File: src/rtl/load_store_unit_pkg.sv
// Shared definitions for the load/store unit: width encodings, FSM states,
// wait-state limit and offset/alignment helpers.
package load_store_unit_pkg;

    localparam logic [1:0] WIDTH_BYTE = 2'd0;
    localparam logic [1:0] WIDTH_HALF = 2'd1;
    localparam logic [1:0] WIDTH_WORD = 2'd2;

    localparam int WAIT_CYCLES_MAX = 15;

    typedef enum logic [1:0] {
        IDLE   = 2'd0,
        ACCESS = 2'd1,
        DONE   = 2'd2
    } lsu_state_t;

    // Halves only honour bit 1, words ignore both low bits.
    function automatic logic [1:0] force_offset(input logic [1:0] width, input logic [1:0] offset);
        if (width == WIDTH_BYTE)
            return offset;
        else if (width == WIDTH_HALF)
            return {offset[1], 1'b0};
        else
            return 2'b00;
    endfunction

    function automatic logic misaligned(input logic [1:0] width, input logic [1:0] offset);
        if (width == WIDTH_BYTE)
            return 1'b0;
        else if (width == WIDTH_HALF)
            return offset[0];
        else
            return offset != 2'b00;
    endfunction

endpackage

File: src/rtl/load_store_unit_lane_steer.sv
// lsu_lane_steer: big-endian byte-strobe generation, store-data replication
// and load-data extraction with zero/sign extension. Purely combinational.
module lsu_lane_steer
    import load_store_unit_pkg::*;
(
    input  logic [1:0]  width,
    input  logic [1:0]  offset,
    input  logic        sign_ext,
    input  logic [31:0] wdata,
    input  logic [31:0] rdata_word,
    output logic [3:0]  strobes,
    output logic [31:0] store_data,
    output logic [31:0] load_data
);

    function automatic logic [31:0] extend8(input logic [7:0] v, input logic s);
        logic signed [7:0] sv;
        sv = signed'(v);
        return s ? 32'(sv) : 32'(v);
    endfunction

    function automatic logic [31:0] extend16(input logic [15:0] v, input logic s);
        logic signed [15:0] sv;
        sv = signed'(v);
        return s ? 32'(sv) : 32'(v);
    endfunction

    logic [7:0]  lane8;
    logic [15:0] lane16;

    always_comb begin
        // Offset 0 is the most significant lane.
        case (offset)
            2'd0:    lane8 = rdata_word[31:24];
            2'd1:    lane8 = rdata_word[23:16];
            2'd2:    lane8 = rdata_word[15:8];
            default: lane8 = rdata_word[7:0];
        endcase
        lane16 = offset[1] ? rdata_word[15:0] : rdata_word[31:16];

        strobes    = 4'b1111;
        store_data = wdata;
        load_data  = rdata_word;
        case (width)
            WIDTH_BYTE: begin
                strobes    = 4'b1000 >> offset;
                store_data = {4{wdata[7:0]}};
                load_data  = extend8(lane8, sign_ext);
            end
            WIDTH_HALF: begin
                strobes    = offset[1] ? 4'b0011 : 4'b1100;
                store_data = {2{wdata[15:0]}};
                load_data  = extend16(lane16, sign_ext);
            end
            default: begin
                strobes    = 4'b1111;
                store_data = wdata;
                load_data  = rdata_word;
            end
        endcase
    end

endmodule

File: src/rtl/load_store_unit.sv
// Load/store unit driving a word-wide memory that latches on the falling edge.
// Optional LSU_ALIGN_CHECK_EN rejects misaligned half/word accesses with align_error.
module load_store_unit
    import load_store_unit_pkg::*;
#(
    parameter int WAIT_CYCLES = 0
) (
    input  logic        clock,
    input  logic        reset_n,
    input  logic        req,
    input  logic        req_write,
    input  logic [1:0]  req_width,
    input  logic        req_signed,
    input  logic [31:0] req_address,
    input  logic [31:0] req_wdata,
    output logic        busy,
    output logic        ack,
    output logic [31:0] rdata,
    output logic        align_error,
    output logic [29:0] mem_address,
    output logic [31:0] mem_data_out,
    input  logic [31:0] mem_data_in,
    output logic [3:0]  mem_data_strobes,
    output logic        mem_read,
    output logic        mem_write
);

    localparam int         WAIT_EFF  = (WAIT_CYCLES > WAIT_CYCLES_MAX) ? WAIT_CYCLES_MAX : WAIT_CYCLES;
    localparam logic [3:0] WAIT_LOAD = 4'(WAIT_EFF);

    lsu_state_t  state;
    logic [3:0]  wait_count;
    logic [1:0]  lat_width;
    logic [1:0]  lat_offset;
    logic        lat_signed;
    logic        lat_write;

    logic [1:0]  req_offset;
    logic        reject;
    logic [1:0]  steer_width;
    logic [1:0]  steer_offset;
    logic        steer_signed;
    logic [3:0]  steer_strobes;
    logic [31:0] steer_store;
    logic [31:0] steer_load;

    assign req_offset = force_offset(req_width, req_address[1:0]);

`ifdef LSU_ALIGN_CHECK_EN
    assign reject = misaligned(req_width, req_address[1:0]);
`else
    assign reject = 1'b0;
`endif

    // In IDLE the steer sees the incoming request (store side); afterwards the latched one (load side).
    assign steer_width  = (state == IDLE) ? req_width  : lat_width;
    assign steer_offset = (state == IDLE) ? req_offset : lat_offset;
    assign steer_signed = (state == IDLE) ? req_signed : lat_signed;

    lsu_lane_steer u_steer (
        .width      (steer_width),
        .offset     (steer_offset),
        .sign_ext   (steer_signed),
        .wdata      (req_wdata),
        .rdata_word (mem_data_in),
        .strobes    (steer_strobes),
        .store_data (steer_store),
        .load_data  (steer_load)
    );

    always_ff @(posedge clock) begin
        if (!reset_n) begin
            state            <= IDLE;
            wait_count       <= 4'd0;
            lat_width        <= WIDTH_BYTE;
            lat_offset       <= 2'd0;
            lat_signed       <= 1'b0;
            lat_write        <= 1'b0;
            busy             <= 1'b0;
            ack              <= 1'b0;
            rdata            <= 32'd0;
            align_error      <= 1'b0;
            mem_address      <= 30'd0;
            mem_data_out     <= 32'd0;
            mem_data_strobes <= 4'd0;
            mem_read         <= 1'b0;
            mem_write        <= 1'b0;
        end else begin
            case (state)
                IDLE: begin
                    ack         <= 1'b0;
                    align_error <= 1'b0;
                    if (req) begin
                        lat_width  <= req_width;
                        lat_offset <= req_offset;
                        lat_signed <= req_signed;
                        lat_write  <= req_write;
                        busy       <= 1'b1;
                        if (reject) begin
                            align_error <= 1'b1;
                            state       <= DONE;
                        end else begin
                            mem_address      <= req_address[31:2];
                            mem_data_out     <= steer_store;
                            mem_data_strobes <= steer_strobes;
                            mem_read         <= !req_write;
                            mem_write        <= req_write;
                            wait_count       <= WAIT_LOAD;
                            state            <= ACCESS;
                        end
                    end
                end
                ACCESS: begin
                    // The memory has latched on the preceding falling edge, so read data is valid here.
                    if (wait_count == 4'd0) begin
                        mem_read  <= 1'b0;
                        mem_write <= 1'b0;
                        if (!lat_write)
                            rdata <= steer_load;
                        ack   <= 1'b1;
                        state <= DONE;
                    end else begin
                        wait_count <= wait_count - 4'd1;
                    end
                end
                DONE: begin
                    ack         <= 1'b0;
                    align_error <= 1'b0;
                    busy        <= 1'b0;
                    state       <= IDLE;
                end
                default: begin
                    state <= IDLE;
                end
            endcase
        end
    end

endmodule

File: config.mk
export PLATFORM = ihp-sg13g2
export DESIGN_NAME = load_store_unit
export DESIGN_NICKNAME = d
export VERILOG_FILES = /design/src/rtl/load_store_unit_pkg.sv /design/src/rtl/load_store_unit_lane_steer.sv /design/src/rtl/load_store_unit.sv
export SDC_FILE = /design/constraint.sdc
export NUM_CORES = 1
export LEC_CHECK = 0
export ABC_CLOCK_PERIOD_IN_PS = 3300
export BUFFER_PORTS_ARGS = -buffer_cell sg13g2_buf_2
export CAP_MARGIN = 40
export CORE_MARGIN = 30
export CORE_UTILIZATION = 50
export DETAILED_ROUTE_END_ITERATION = 8
export PLACE_DENSITY = 0.78
export SLEW_MARGIN = 20
export SYNTH_ARGS = -nofsm -noshare
export SYNTH_HDL_FRONTEND = slang
export SYNTH_HIERARCHICAL = 1
export SYNTH_SLANG_ARGS = --single-unit
File: constraint.sdc
create_clock -name clock -period 3.3 [get_ports clock]
set_input_delay 0.66 -clock clock [delete_from_list [all_inputs] [get_ports clock]]
set_output_delay 0.66 -clock clock [all_outputs]
set_load 0.01 [all_outputs]
==> After elaboration in Yosys (flattened, before gate mapping) <==
Cells that the tools add are included.
{ "totals": {"regBits": 114, "input_bits": 103, "output_inout_bits": 103, "word_cells": 71} }
{ "op_classes": {"n_addsub": 1, "eq_ne": 9, "n_shift": 1, "n_mux": 28, "bitwise": 1, "reduce_logical": 17} }
{ "op_table": {"columns": ["op", "n"], "rows": [
  ["case mux 32 bit (2 select lines)", 2],
  ["2-to-1 mux 32 bit", 2],
  ["case mux 8 bit (3 select lines)", 1],
  ["2-to-1 mux 16 bit", 1],
  ["case mux 4 bit (2 select lines)", 2],
  ["2-to-1 mux 2 bit", 6],
  ["2-to-1 mux 4 bit", 3],
  ["AND reduction 3 bit", 3],
  ["== test 2 x 1 -> 1 bit (second input constant)", 4],
  ["logical NOT 2 bit", 4],
  ["case mux 1 bit (2 select lines)", 4],
  ["AND reduction 2 bit", 4],
  ["2-to-1 mux 1 bit", 6],
  ["inequality test 2 bit (second input constant)", 3],
  ["nonzero test 2 bit", 3],
  ["== test 2 bit (second input constant)", 2],
  ["logical NOT 4 bit", 1],
  ["case mux 2 bit (2 select lines)", 1],
  ["right shift 4 x 2 -> 4 bit (first input constant)", 1],
  ["subtractor 4 x 1 -> 4 bit (second input constant)", 1],
  ["OR reduction 2 bit", 1],
  ["logical NOT 1 bit", 1],
  ["inverter 1 bit", 1]
]} }

==> Longest topological paths before layout <==
Gate-level depths: netlist of run 1.
{ "depth": {"ltp_word": 8, "depth_mapped": 15, "mapped_depth_nobuf": 9} }

==> By module <==
The synthesis of run 1 kept the hierarchy.
{ "modules_own_cells": {"columns": ["module", "n_inst", "cells_each", "area_per_inst_um2", "seq_area_each_um2"], "rows": [
  ["load_store_unit", 1, 546, 9841.3, 5584.7],
  ["lsu_lane_steer", 1, 177, 1805.0, 0.0]
]} }

==> Worst setup path after synthesis of run 1 <==
No wires, ideal clock.
{ "synth_path": {"path_type": "input-to-reg", "from": "in req_width[1]", "to": "reg rdata[30]", "setup_ns": 0.124, "arrival_ns": 1.793, "required_ns": 3.176, "setup_slack_ns": 1.383, "cell_stages": 10, "cell_sequence": "nand2b_1 o21ai_1 buf_8 mux2_1 a22oi_1 a21oi_2 buf_4 a21o_1 and2_1 mux2_2"} }
{ "synth_between": {"elab_chain_cells": 8, "word_cells_on_any_way": 16, "cone_classes": "eq/ne: 4; mux: 9; reduce/logical: 3"} }
{ "synth_lines": {"columns": ["item", "line", "text"], "rows": [
  ["start: declaration", "load_store_unit.sv:12", "input logic [1:0] req_width,"],
  ["== test 2 x 1 -> 1 bit", "load_store_unit_pkg.sv:21", "else if (width == WIDTH_HALF)"],
  ["2-to-1 mux 2 bit", "load_store_unit_pkg.sv:21", null],
  ["2-to-1 mux 2 bit *", "load_store_unit_pkg.sv:19", "if (width == WIDTH_BYTE)"],
  ["2-to-1 mux 2 bit *", "load_store_unit.sv:57", "assign steer_offset = (state == IDLE) ? req_offset : lat_offset;"],
  ["via steer_offset[1]", "load_store_unit.sv:41", "logic [1:0] steer_offset;"],
  ["== test 2 bit (tied with other cells)", "load_store_unit_lane_steer.sv:33", "case (offset)"],
  ["case mux 8 bit (3 select lines)", "load_store_unit_lane_steer.sv:33", null],
  ["2-to-1 mux 32 bit", "load_store_unit_lane_steer.sv:19", "return s ? 32'(sv) : 32'(v);"],
  ["case mux 32 bit (2 select lines) *", "load_store_unit_lane_steer.sv:44", "case (width)"],
  ["via steer_load[30]", "load_store_unit.sv:45", "logic [31:0] steer_load;"],
  ["end signal: assignment", "load_store_unit.sv:119", "rdata <= steer_load;"],
  ["end: declaration", "load_store_unit.sv:18", "output logic [31:0] rdata,"]
]} }
The timed path passes the listed nets; every way through them passes the cells marked *.
A chain may end at the register's enable or synchronous reset.

==> Final worst setup path of run 1 <==
{ "layout_path": {"from": "reg state[0]", "to": "reg rdata[16]"} }
{ "layout_between": {"word_cells_on_any_way": 16, "cone_classes": "eq/ne: 4; mux: 8; reduce/logical: 4"} }
{ "layout_rtl": {"columns": ["item", "line", "text"], "rows": [
  ["start: declaration", "load_store_unit.sv:31", "lsu_state_t state;"],
  ["start signal: assignment", "load_store_unit.sv:73", "state <= IDLE;"],
  ["start signal: assignment", "load_store_unit.sv:101", "state <= DONE;"],
  ["start signal: assignment", "load_store_unit.sv:109", "state <= ACCESS;"],
  ["logical NOT 2 bit *", "load_store_unit.sv:56", "assign steer_width = (state == IDLE) ? req_width : lat_width;"],
  ["2-to-1 mux 2 bit *", "load_store_unit.sv:56", null],
  ["via steer_width[0]", "load_store_unit.sv:40", "logic [1:0] steer_width;"],
  ["== test 2 x 1 -> 1 bit or logical NOT 2 bit (tied branches)", "load_store_unit_lane_steer.sv:44", null],
  ["case mux 32 bit (2 select lines) *", "load_store_unit_lane_steer.sv:44", null],
  ["via steer_load[16]", "load_store_unit.sv:45", null]
]} }
Marked as above.

==> results of run 1 <==
==> routing by layer <==
metal | part of all wire (%) | vias to the layer above
Metal5 | 0 | -
Metal4 | 3.0 | 0
Metal3 | 46 | 124
Metal2 | 51 | 2819
Metal1 | - | 3270
==> through the flow <==
stage / setup slack (ps) / instance area (um^2) / power [W] / cells
finish: 1070 / 15900 / 0.00451 / 1116
global route: 897 / 15900 / 0.00467 / 1116
CTS: 1120 / 15900 / 0.00453 / 1116
detailed placement: 904 / 14300 / 0.00252 / 1053
global placement: 978 / 14300 / 0.00252 / 1053
floorplan: 1380 / 12500 / 0.00234 / 836
==> worst max-delay path: stages (launching register included) <==
cell and delay (ps):
dfrbpq_1 270, or2_1 140, buf_1 190, mux2_1 260, buf_1 150, nor2_1 200, a22oi_1 180, a21oi_2 100
buf_1 150, buf_1 190, a21o_1 110, and2_1 80, mux2_1 90
==> worst paths after layout <==
path | end | slack, ps | cells past startpoint
worst max-delay path | rdata[16] | 1070 | 12
worst min-delay path | ack | 300 | 2
worst max register to register | rdata[16] | 1070 | 12
worst min register to register | ack | 300 | 2
==> area by class of cell <==
class	count	area, um^2
multi-input cells	508	5220
clock inverters	14	76.2
flip-flops and latches	114	5580
fillers	1179	7150
inverters	17	92.5
clock buffers	49	1500
tie cells	115	835
repair buffers	299	2540
==> placed cells by master, fill, tap and decap left out, types with 2 or more instances in the layout <==
master    count
buf_2       204
o21ai_1      94
nand2b_1     16
nand4_1       3
nor2_1        9
inv_1        31
nand2_1      28
tiehi       114
a21oi_1      88
nor2b_1      10
dfrbpq_1    114
or4_1         2
buf_1        95
and2_1       68
or3_1         2
or2_1         4
a221oi_1     10
a22oi_1      10
buf_8        33
nand3_1      82
nor2_2        2
mux2_1       51
buf_16       16
mux2_2        2
nor3_1        3
a21o_1       19
==> cell usage after synthesis, types with 16 or more instances <==
master and number:
nand3_1 82, dfrbpq_1 114, nand2_1 28, o21ai_1 94, buf_1 68, mux2_1 51
inv_1 17, nand2b_1 16, a21oi_1 88, a21o_1 19, and2_1 68
==> flip-flops by register name, summed over array words and instances, names as in the netlist <==
name,cells
ack,1
busy,1
lat_offset,2
lat_signed,1
lat_width,2
lat_write,1
mem_address,30
mem_data_out,32
mem_data_strobes,4
mem_read,1
mem_write,1
rdata,32
state,2
wait_count,4
==> kinds of logic after synthesis <==
family          synth area share (%)
other cells                    0.125
flops                           48.0
buf+inv                         7.07
compound gates                  18.6
simple gates                    18.0
mux                             8.29
==> report_power, final <==
group	switching, W	internal [W]
Clock	0.000550	0.00145
Sequential	0.0000288	0.00198
Combinational	0.000285	0.000220
==> results.py, run 1 <==
metrics = {
    "die": {
        "rows": 40,
        "dieArea_mm2": 0.0452,
        "start_util_pct": 50.6,
        "die-width_um": 213,
        "die_h_um": 213,
        "nWellTaps": 0,
        "core_region_area_mm2": 0.0230,
        "ioPinCount": 206,
    },
    "clock_network": {
        "cts_root_buffer": "buf_8",
        "ctsResizeCount": 0,
        "cts_hold_buffers": 0,
        "cts_inserted_buffers": 49,
        "cts_tree": "done",
        "cts_setup_buffers": 0,
        "cts_htree_levels": 5,
        "clk_latency_ps": 360,
        "clock-sinks": 114,
        "cts_max_path_buffers": 3,
        "cts.reportedPaths.clkPinSlew_ps": 20,
    },
    "detailed_routing": {
        "drtPass1Iterations": 5,
        "vias": 6213,
        "wl_metal4_um": 891,
        "wl_per_cell_um": 27.0,
        "drt_drc_violations_left": 0,
        "wl_metal2_um": 15200,
        "via_per_inst": 5.57,
        "drtAntennaViolNets": 0,
        "drtIter0Drc": 390,
        "metal3_length_um": 14000,
        "wl_um": 30100,
    },
    "cells_and_area": {
        "post_route_cells_drive_above_1_share_pct": 23.5,
        "nets": 1207,
        "fin_util_pct": 68.9,
        "num_antenna_cells": 0,
        "area_delta_synth_final_pct": 36.1,
    },
    "logic_synthesis": {
        "netlist_instances": 723,
        "synth.area.top_cells": "dfrbpq_1, mux2_1, o21ai_1, a21oi_1, nand3_1",
        "ys_seq_elements": 114,
        "yosysSeqAreaShare_pct": 48.0,
        "synth_flop_cell": "dfrbpq_1",
        "synth.distinct_cells": 33,
        "syn_area_per_cell_um2": 16.1,
        "synth_top_cell_by_area": "dfrbpq_1",
        "syn_area_mm2": 0.0116,
        "yosys_warnings": 4,
        "synth_top_area_share_pct": 48.0,
    },
    "grt": {
        "busiest_layer": "Metal2",
        "grt_max_degree": 17,
        "metal2_usage_pct": 21.6,
        "grt_pass1_vias": 6561,
        "use_metal4_pct": 0.175,
        "grt_pass1_wl_um": 45200,
        "grt_remaining_overflow": 0,
        "track_usage_pct": 8.88,
        "metal3_usage_pct": 14.5,
        "antenna_found_initial": 0,
    },
    "power_and_ir_drop": {
        "p_leak_nw": 547,
        "max-vdd-ir-drop_v": 0.00808,
        "power.density_mw_per_mm2": 285,
    },
    "run": {
        "max_cap_violations": 0,
    },
    "placement": {
        "post-dp-hpwl_um": 24700,
        "port_buffers": 204,
        "place_congestion": 0.598,
    },
    "timing": {
        "fin_crit_ps": 2230,
        "worstMarginPinSlew_ps": 438,
        "rsz0062_at_grt": "false",
        "maxSlewViolCount": 0,
        "whs_ps": 299,
        "finClkSkew_ps": 5.29,
        "setup_viol": 0,
        "drv_fanout": 1,
        "timing_hold_violations_final": 0,
        "slew_headroom_pct": 82.5,
        "clock.fmax_mhz": 448,
        "setup_tns_ps": 0,
        "period_share_pct": 67.6,
    },
    "min_path": {
        "hp-class": "flop to flop",
        "hp-start": "ack",
    },
    "setup_path": {
        "critPathLaunchType": "flop",
        "crit_fanout": 8,
        "crit_required_ps": 3540,
        "path_class": "flop to flop",
        "crit_start": "state[0]",
        "rr_startpoint": "state[0]",
        "arrival_ps": 2480,
        "setup.worst_path.end_class": "flop",
    },
    "status": {
        "status": "complete, but fails checks",
        "violations": "fanout limit",
    },
}
Note: power is estimated with default switching activity, not from simulation.
==> run 2: changes to the inputs <==
--- a/config.mk
+++ b/config.mk
@@ -5,11 +5,11 @@
 export SDC_FILE = /design/constraint.sdc
 export NUM_CORES = 1
 export LEC_CHECK = 0
-export ABC_CLOCK_PERIOD_IN_PS = 3300
+export ABC_CLOCK_PERIOD_IN_PS = 1860
 export BUFFER_PORTS_ARGS = -buffer_cell sg13g2_buf_2
 export CAP_MARGIN = 40
 export CORE_MARGIN = 30
-export CORE_UTILIZATION = 50
+export CORE_UTILIZATION = 48
 export DETAILED_ROUTE_END_ITERATION = 8
 export PLACE_DENSITY = 0.78
 export SLEW_MARGIN = 20
==> constraint.sdc (replaced) <==
create_clock -name clock -period 1.86 [get_ports clock]
set_input_delay 0.372 -clock clock [delete_from_list [all_inputs] [get_ports clock]]
set_output_delay 0.372 -clock clock [all_outputs]
set_load 0.01 [all_outputs]
==> run 2 against run 1 <==
The flow still finishes with violations (fanout limit). Combinational power is 81% higher. Sequential cell count stayed put. Via count is 1.2% higher. Die area is 3.0% higher. Global-route usage is 0.065 points lower. Clock skew is 0.98 ps lower. Non-clock buffer count is 13 higher. Total power is 78% higher. Sequential power is 78% higher. Critical path type unchanged. Largest cell class unchanged. Largest power group unchanged. Highest routed layer is now Metal5.
==> results.py, run 2 (same netlist as run 1, synthesis figures left out) <==
metrics = {
    "power_and_ir_drop": {
        "power.density_mw_per_mm2": 503,
        "p_leak_nw": 611,
        "max-vdd-ir-drop_v": 0.00949,
    },
    "detailed_routing": {
        "vias": 6287,
        "wl_per_cell_um": 27.7,
        "drtAntennaViolNets": 0,
        "drt_drc_violations_left": 0,
        "wl_um": 31300,
        "via_per_inst": 5.57,
        "drtIter0Drc": 437,
        "drtPass1Iterations": 5,
    },
    "die": {
        "die-width_um": 216,
        "die_h_um": 216,
        "ioPinCount": 206,
        "start_util_pct": 48.3,
        "rows": 41,
        "dieArea_mm2": 0.0466,
        "core_region_area_mm2": 0.0241,
        "nWellTaps": 0,
    },
    "status": {
        "status": "complete, but fails checks",
        "violations": "fanout limit",
    },
    "setup_path": {
        "critPathLaunchType": "flop",
        "setup.worst_path.end_class": "flop",
        "slowest_stage": "mux2_1",
        "crit_path_frequent_cell": "mux2_1",
        "crit_fanout": 8,
        "cp_top_family": "simple AND/OR/NAND/NOR gates",
        "cp_cell_sequence": "or2_2, mux2_1, nor2_1, a22oi_1, a21oi_2, buf_2, a21o_1, and2_1, mux2_1",
        "path_class": "flop to flop",
        "path_buf_inv": 1,
        "cpPeakStageDelay_ps": 250,
        "arrival_ps": 1940,
        "crit_required_ps": 2110,
    },
    "cells_and_area": {
        "reg.largest.list": "mem_data_out x32, rdata x32, mem_address x30",
        "final_area_mm2": 0.0160,
        "nets": 1220,
        "area_delta_synth_final_pct": 37.1,
        "fin_util_pct": 66.2,
        "post_route_cells_drive_above_1_share_pct": 23.7,
        "num_antenna_cells": 0,
        "mostFrequentLayoutCell": "buf_2",
        "mostFrequentLayoutCells": "buf_2, dfrbpq_1, tiehi",
    },
    "timing": {
        "worstMarginPinSlew_ps": 338,
        "setup_ws_ps": 172,
        "rsz0062_at_grt": "false",
        "clock.fmax_mhz": 592,
        "finClkSkew_ps": 4.31,
        "slew_headroom_pct": 86.5,
        "maxSlewViolCount": 0,
        "period_share_pct": 90.8,
        "timing_hold_violations_final": 0,
        "setup_viol": 0,
        "fin_crit_ps": 1690,
        "drv_fanout": 1,
    },
    "placement": {
        "port_buffers": 204,
        "place_congestion": 0.588,
        "post-dp-hpwl_um": 25300,
        "pre_cts_slack_ps": -38.5,
        "post_dp_cell_area_mm2": 0.0144,
    },
    "grt": {
        "track_usage_pct": 8.82,
        "grt_max_degree": 17,
        "grt_remaining_overflow": 0,
        "grt_pass1_wl_um": 45500,
        "grt_pass1_vias": 6273,
        "antenna_found_initial": 0,
    },
    "clock_network": {
        "cts_root_buffer": "buf_8",
        "cts_htree_levels": 5,
        "cts_max_path_buffers": 3,
        "cts_inserted_buffers": 49,
        "cts.reportedPaths.clkPinSlew_ps": 20,
        "clock-sinks": 114,
        "cts_tree": "done",
        "clk_latency_ps": 360,
    },
    "run": {
        "max_cap_violations": 0,
    },
    "min_path": {
        "hp-class": "input port to flop",
    },
}
[run 2: worst paths after layout]
| kind | start | endpoint | slack [ps] | cells after the start |
|---|---|---|---|---|
| min | req_address[12] | mem_address[10] | 180 | 3 |
| max | state[1] | rdata[17] | 170 | 9 |
| min reg2reg | ack | ack | 300 | 2 |
| max reg2reg | state[1] | rdata[17] | 170 | 9 |
[run 2: power breakdown]
| group | internal, W | total, W | switching, W |
|---|---|---|---|
| clock | 0.00257 | 0.00355 | 0.000981 |
| combinational | 0.000399 | 0.000913 | 0.000514 |
| sequential | 0.00352 | 0.00357 | 0.0000515 |
| total | 0.00648 | 0.00803 | 0.00155 |
[run 2: tightest hold or removal path: stages]
cell,delay [ps]
buf_2,60
nand3_1,30
a21oi_1,50
[run 2: stage by stage]
stage               std cells  hold slack [ps]  TNS [ps]  total power, W
floorplan                 836              285         0         0.00415
global placement         1063              291         0         0.00447
detailed placement       1063              297      -291         0.00449
CTS                      1126              154         0         0.00806
global route             1129              149         0         0.00831
finish                   1129              180         0         0.00803
[run 2: area by class of cell]
cell class,instances,area [um^2]
tie,115,835
multi-input combinational,508,5230
sequential,114,5580
fill,1253,8140
clock buffer,49,1500
inverter,17,92.5
timing repair buffer,312,2640
clock inverter,14,76.2
[run 2: repair_timing]
| action | CTS | global route |
|---|---|---|
| gates resized for setup | 0 | 2 |
| setup endpoints to repair | 0 | 21 |
| setup buffers | 0 | 3 |
| hold buffers | 0 | 0 |
[run 2: metal layers]
layer | routed length (um) | global-route usage [%] | vias up
Metal5 | 23 | 0 | -
Metal3 | 13800 | 13.7 | 176
Metal2 | 16500 | 22.5 | 2807
Metal4 | 983 | 0 | 4
Metal1 | - | - | 3300
==> run 3: changes to the inputs <==
--- a/config.mk
+++ b/config.mk
@@ -5,13 +5,14 @@
 export SDC_FILE = /design/constraint.sdc
 export NUM_CORES = 1
 export LEC_CHECK = 0
+export ABC_AREA = 1
 export ABC_CLOCK_PERIOD_IN_PS = 1860
 export BUFFER_PORTS_ARGS = -buffer_cell sg13g2_buf_2
 export CAP_MARGIN = 40
 export CORE_MARGIN = 30
 export CORE_UTILIZATION = 48
 export DETAILED_ROUTE_END_ITERATION = 8
-export PLACE_DENSITY = 0.78
+export PLACE_DENSITY = 0.79
 export SLEW_MARGIN = 20
 export SYNTH_ARGS = -nofsm -noshare
 export SYNTH_HDL_FRONTEND = slang
==> run 3 against run 2 <==
The run still ends with fanout limit unresolved. Worst setup slack better by 14 ps. Global-route usage is 0.24 points lower. First-iteration DRC count is 15% lower. Clock-buffer cell count stayed put. Clock skew is 8.9 ps higher. Cell count is 7.5% higher. Critical path depth is 4 higher. Synthesized cell count is 11% higher. Largest power group unchanged.
==> results.py, run 3 <==
metrics = {
    "cells_and_area": {
        "final_area_mm2": 0.0155,
        "post_route_cells_drive_above_1_share_pct": 23.9,
        "mostFrequentLayoutCells": "buf_2, inv_1, nand2_1",
        "regArea_mm2": 0.00558,
        "num_antenna_cells": 0,
        "nFillCells": 1199,
        "finalNonFillerCells": 1214,
        "reg.largest.list": "mem_data_out x32, rdata x32, mem_address x30",
        "nets": 1305,
        "mostFrequentLayoutCell": "buf_2",
        "multi_input_area_mm2": 0.00421,
        "area_delta_synth_final_pct": 40.0,
    },
    "logic_synthesis": {
        "ys_seq_elements": 114,
        "netlist_instances": 802,
        "synth_top_cell_by_area": "dfrbpq_1",
        "synth_top_area_share_pct": 50.3,
        "yosysMostFrequentCell": "nand2_1",
        "synth.area.top_cells": "dfrbpq_1, nand2_1, o21ai_1, a21oi_1, inv_1",
        "yosys_warnings": 4,
        "syn_area_mm2": 0.0111,
        "syn_area_per_cell_um2": 13.8,
        "synth.distinct_cells": 24,
        "synth_flop_cell": "dfrbpq_1",
        "yosysSeqAreaShare_pct": 50.3,
        "synth_common_cells": "nand2_1, inv_1, dfrbpq_1",
    },
    "power_and_ir_drop": {
        "swShare_pct": 21.0,
        "power.density_mw_per_mm2": 544,
        "max-vdd-ir-drop_v": 0.0111,
        "seq_power_share_pct": 44.2,
        "p_int_w": 0.00668,
        "p_comb_share_pct": 13.8,
        "p_leak_nw": 560,
        "clockPowerShare_pct": 42.0,
        "p_sw_w": 0.00177,
    },
    "setup_path": {
        "crit_fanout": 8,
        "path_class": "flop to flop",
        "r2r_cells": 13,
        "regToRegEndpoint": "rdata[3]",
        "rrSetupSlack_ps": 190,
        "setup.worst_path.end_class": "flop",
        "critPathLaunchType": "flop",
        "arrival_ps": 1910,
        "crit_required_ps": 2100,
        "rr_startpoint": "state[1]",
    },
    "timing": {
        "setup_viol": 0,
        "finClkSkew_ps": 13.2,
        "setup_ws_ps": 186,
        "period_share_pct": 90.0,
        "maxSlewViolCount": 0,
        "setup_tns_ps": 0,
        "slew_headroom_pct": 84.5,
        "drv_fanout": 1,
        "clock.fmax_mhz": 597,
        "worstMarginPinSlew_ps": 388,
        "fin_crit_ps": 1670,
        "timing_hold_violations_final": 0,
        "rsz0062_at_grt": "false",
    },
    "min_path": {
        "hp-class": "input port to flop",
        "hp-start": "reset_n",
        "min_to": "mem_data_out[29]",
        "hold_path_depth": 3,
    },
    "grt": {
        "grt_pass1_wl_um": 43100,
        "metal3_usage_pct": 14.0,
        "metal2_usage_pct": 20.8,
        "grt_remaining_overflow": 0,
        "track_usage_pct": 8.58,
        "busiest_layer": "Metal2",
        "grt_pass1_vias": 6122,
        "grt_max_degree": 17,
        "antenna_found_initial": 0,
        "use_metal4_pct": 0.253,
    },
    "detailed_routing": {
        "drtPass1Iterations": 4,
        "drt_drc_violations_left": 0,
        "wl_um": 29500,
        "drtAntennaViolNets": 0,
        "via_per_inst": 5.11,
        "wl_per_cell_um": 24.3,
        "drtIter0Drc": 373,
        "vias": 6206,
    },
    "status": {
        "status": "complete, but fails checks",
        "violations": "fanout limit",
    },
    "die": {
        "nWellTaps": 0,
        "ioPinCount": 206,
        "core_region_area_mm2": 0.0229,
        "dieArea_mm2": 0.0450,
        "start_util_pct": 48.4,
        "die-width_um": 212,
        "die_h_um": 212,
        "rows": 40,
    },
    "placement": {
        "post_dp_cell_area_mm2": 0.0139,
        "pre_cts_slack_ps": 28.9,
        "port_buffers": 204,
        "place_congestion": 0.603,
        "post-dp-hpwl_um": 24100,
        "dpl.cell_count": 1145,
    },
    "clock_network": {
        "clock-sinks": 114,
        "clk_latency_ps": 370,
        "cts_tree": "done",
        "cts_htree_levels": 5,
        "cts.reportedPaths.clkPinSlew_ps": 20,
        "cts_max_path_buffers": 3,
        "cts_root_buffer": "buf_8",
        "cts_inserted_buffers": 49,
        "cts_hold_buffers": 0,
    },
    "run": {
        "max_cap_violations": 0,
    },
}
## run 3: cell types whose count changed in the layout (fill, tap and decap cells not counted), moves of 6 or more
| cell | delta |
|---|---|
| nor2_1 | +52 |
| mux2_1 | -43 |
| nor2_2 | +12 |
| a221oi_1 | -10 |
| and2_1 | -67 |
| nand2_1 | +109 |
| nand2b_1 | -15 |
| nand3_1 | -13 |
| inv_1 | +118 |
| a21o_1 | -19 |
| buf_2 | +10 |
| a21oi_1 | -6 |
| buf_1 | -30 |
## run 3: repair_timing
action,CTS,global route
setup buffers,0,6
resized for setup,0,7
setup endpoints to repair,0,44
## run 3: cell type report
cell class / instances / area share, %
Sequential cell: 114 / 36.0
Multi-Input combinational cell: 490 / 27.1
Timing Repair Buffer: 295 / 16.5
Clock buffer: 49 / 9.68
Tie cell: 115 / 5.37
Inverter: 137 / 4.85
Clock inverter: 14 / 0.491
## run 3: cell families (layout without fill, tap and decap cells)
logic type | after synthesis | in the layout | share of synthesized area (%)
mux | 8 | 8 | 1.31
compound gates | 185 | 185 | 15.3
buf+inv | 196 | 495 | 11.6
flops | 114 | 114 | 50.3
other cells | 2 | 115 | 0.131
simple gates | 297 | 297 | 21.4
## run 3: routing by layer
metal,routed length [um],vias to the layer above,share of wire [%]
Metal4,950,0,3.2
Metal2,14900,2771,50
Metal1,-,3317,-
Metal3,13700,118,46
Metal5,0,-,0
## run 3: worst max-delay path by stage
stage                               from        end  slack [ps]
after floorplan           req_address[0]  rdata[29]         230
after global placement      req_width[1]   rdata[1]          70
after detailed placement    req_width[1]   rdata[1]          30
after CTS                       state[1]  rdata[17]          30
after global routing            state[1]   rdata[6]          20
final                           state[1]   rdata[3]         190
## run 3: power by group through the flow
| stage | Sequential, W | Clock (W) | Combinational (W) |
|---|---|---|---|
| floorplan | 0.00379 | 0 | 0.000634 |
| global placement | 0.00375 | 0 | 0.00113 |
| detailed placement | 0.00376 | 0 | 0.00114 |
| CTS | 0.00374 | 0.00358 | 0.00115 |
| global route | 0.00376 | 0.00372 | 0.00131 |
| finish | 0.00374 | 0.00355 | 0.00117 |
## run 3: per-stage QoR
stage | hold WS [ps] | utilization, % | total power, W
3_5_place_dp | 272 | 60.5 | 0.00490
5_1_grt | 156 | 67.7 | 0.00878
2_1_floorplan | 259 | - | 0.00443
4_1_cts | 188 | 67.4 | 0.00847
6_report | 195 | 67.7 | 0.00846
3_3_place_gp | 269 | 60.5 | 0.00487
## run 3: worst max-delay path, cell delays in order (launching register included)
cell and delay [ps]:
dfrbpq_1 200, nor2_2 120, buf_8 110, nand2_1 50, o21ai_1 110, nand2_1 120, buf_1 100, o21ai_1 330
nand2_1 120, nand3_1 80, inv_1 40, nand3_1 40, nand2_1 50, nor2_1 70
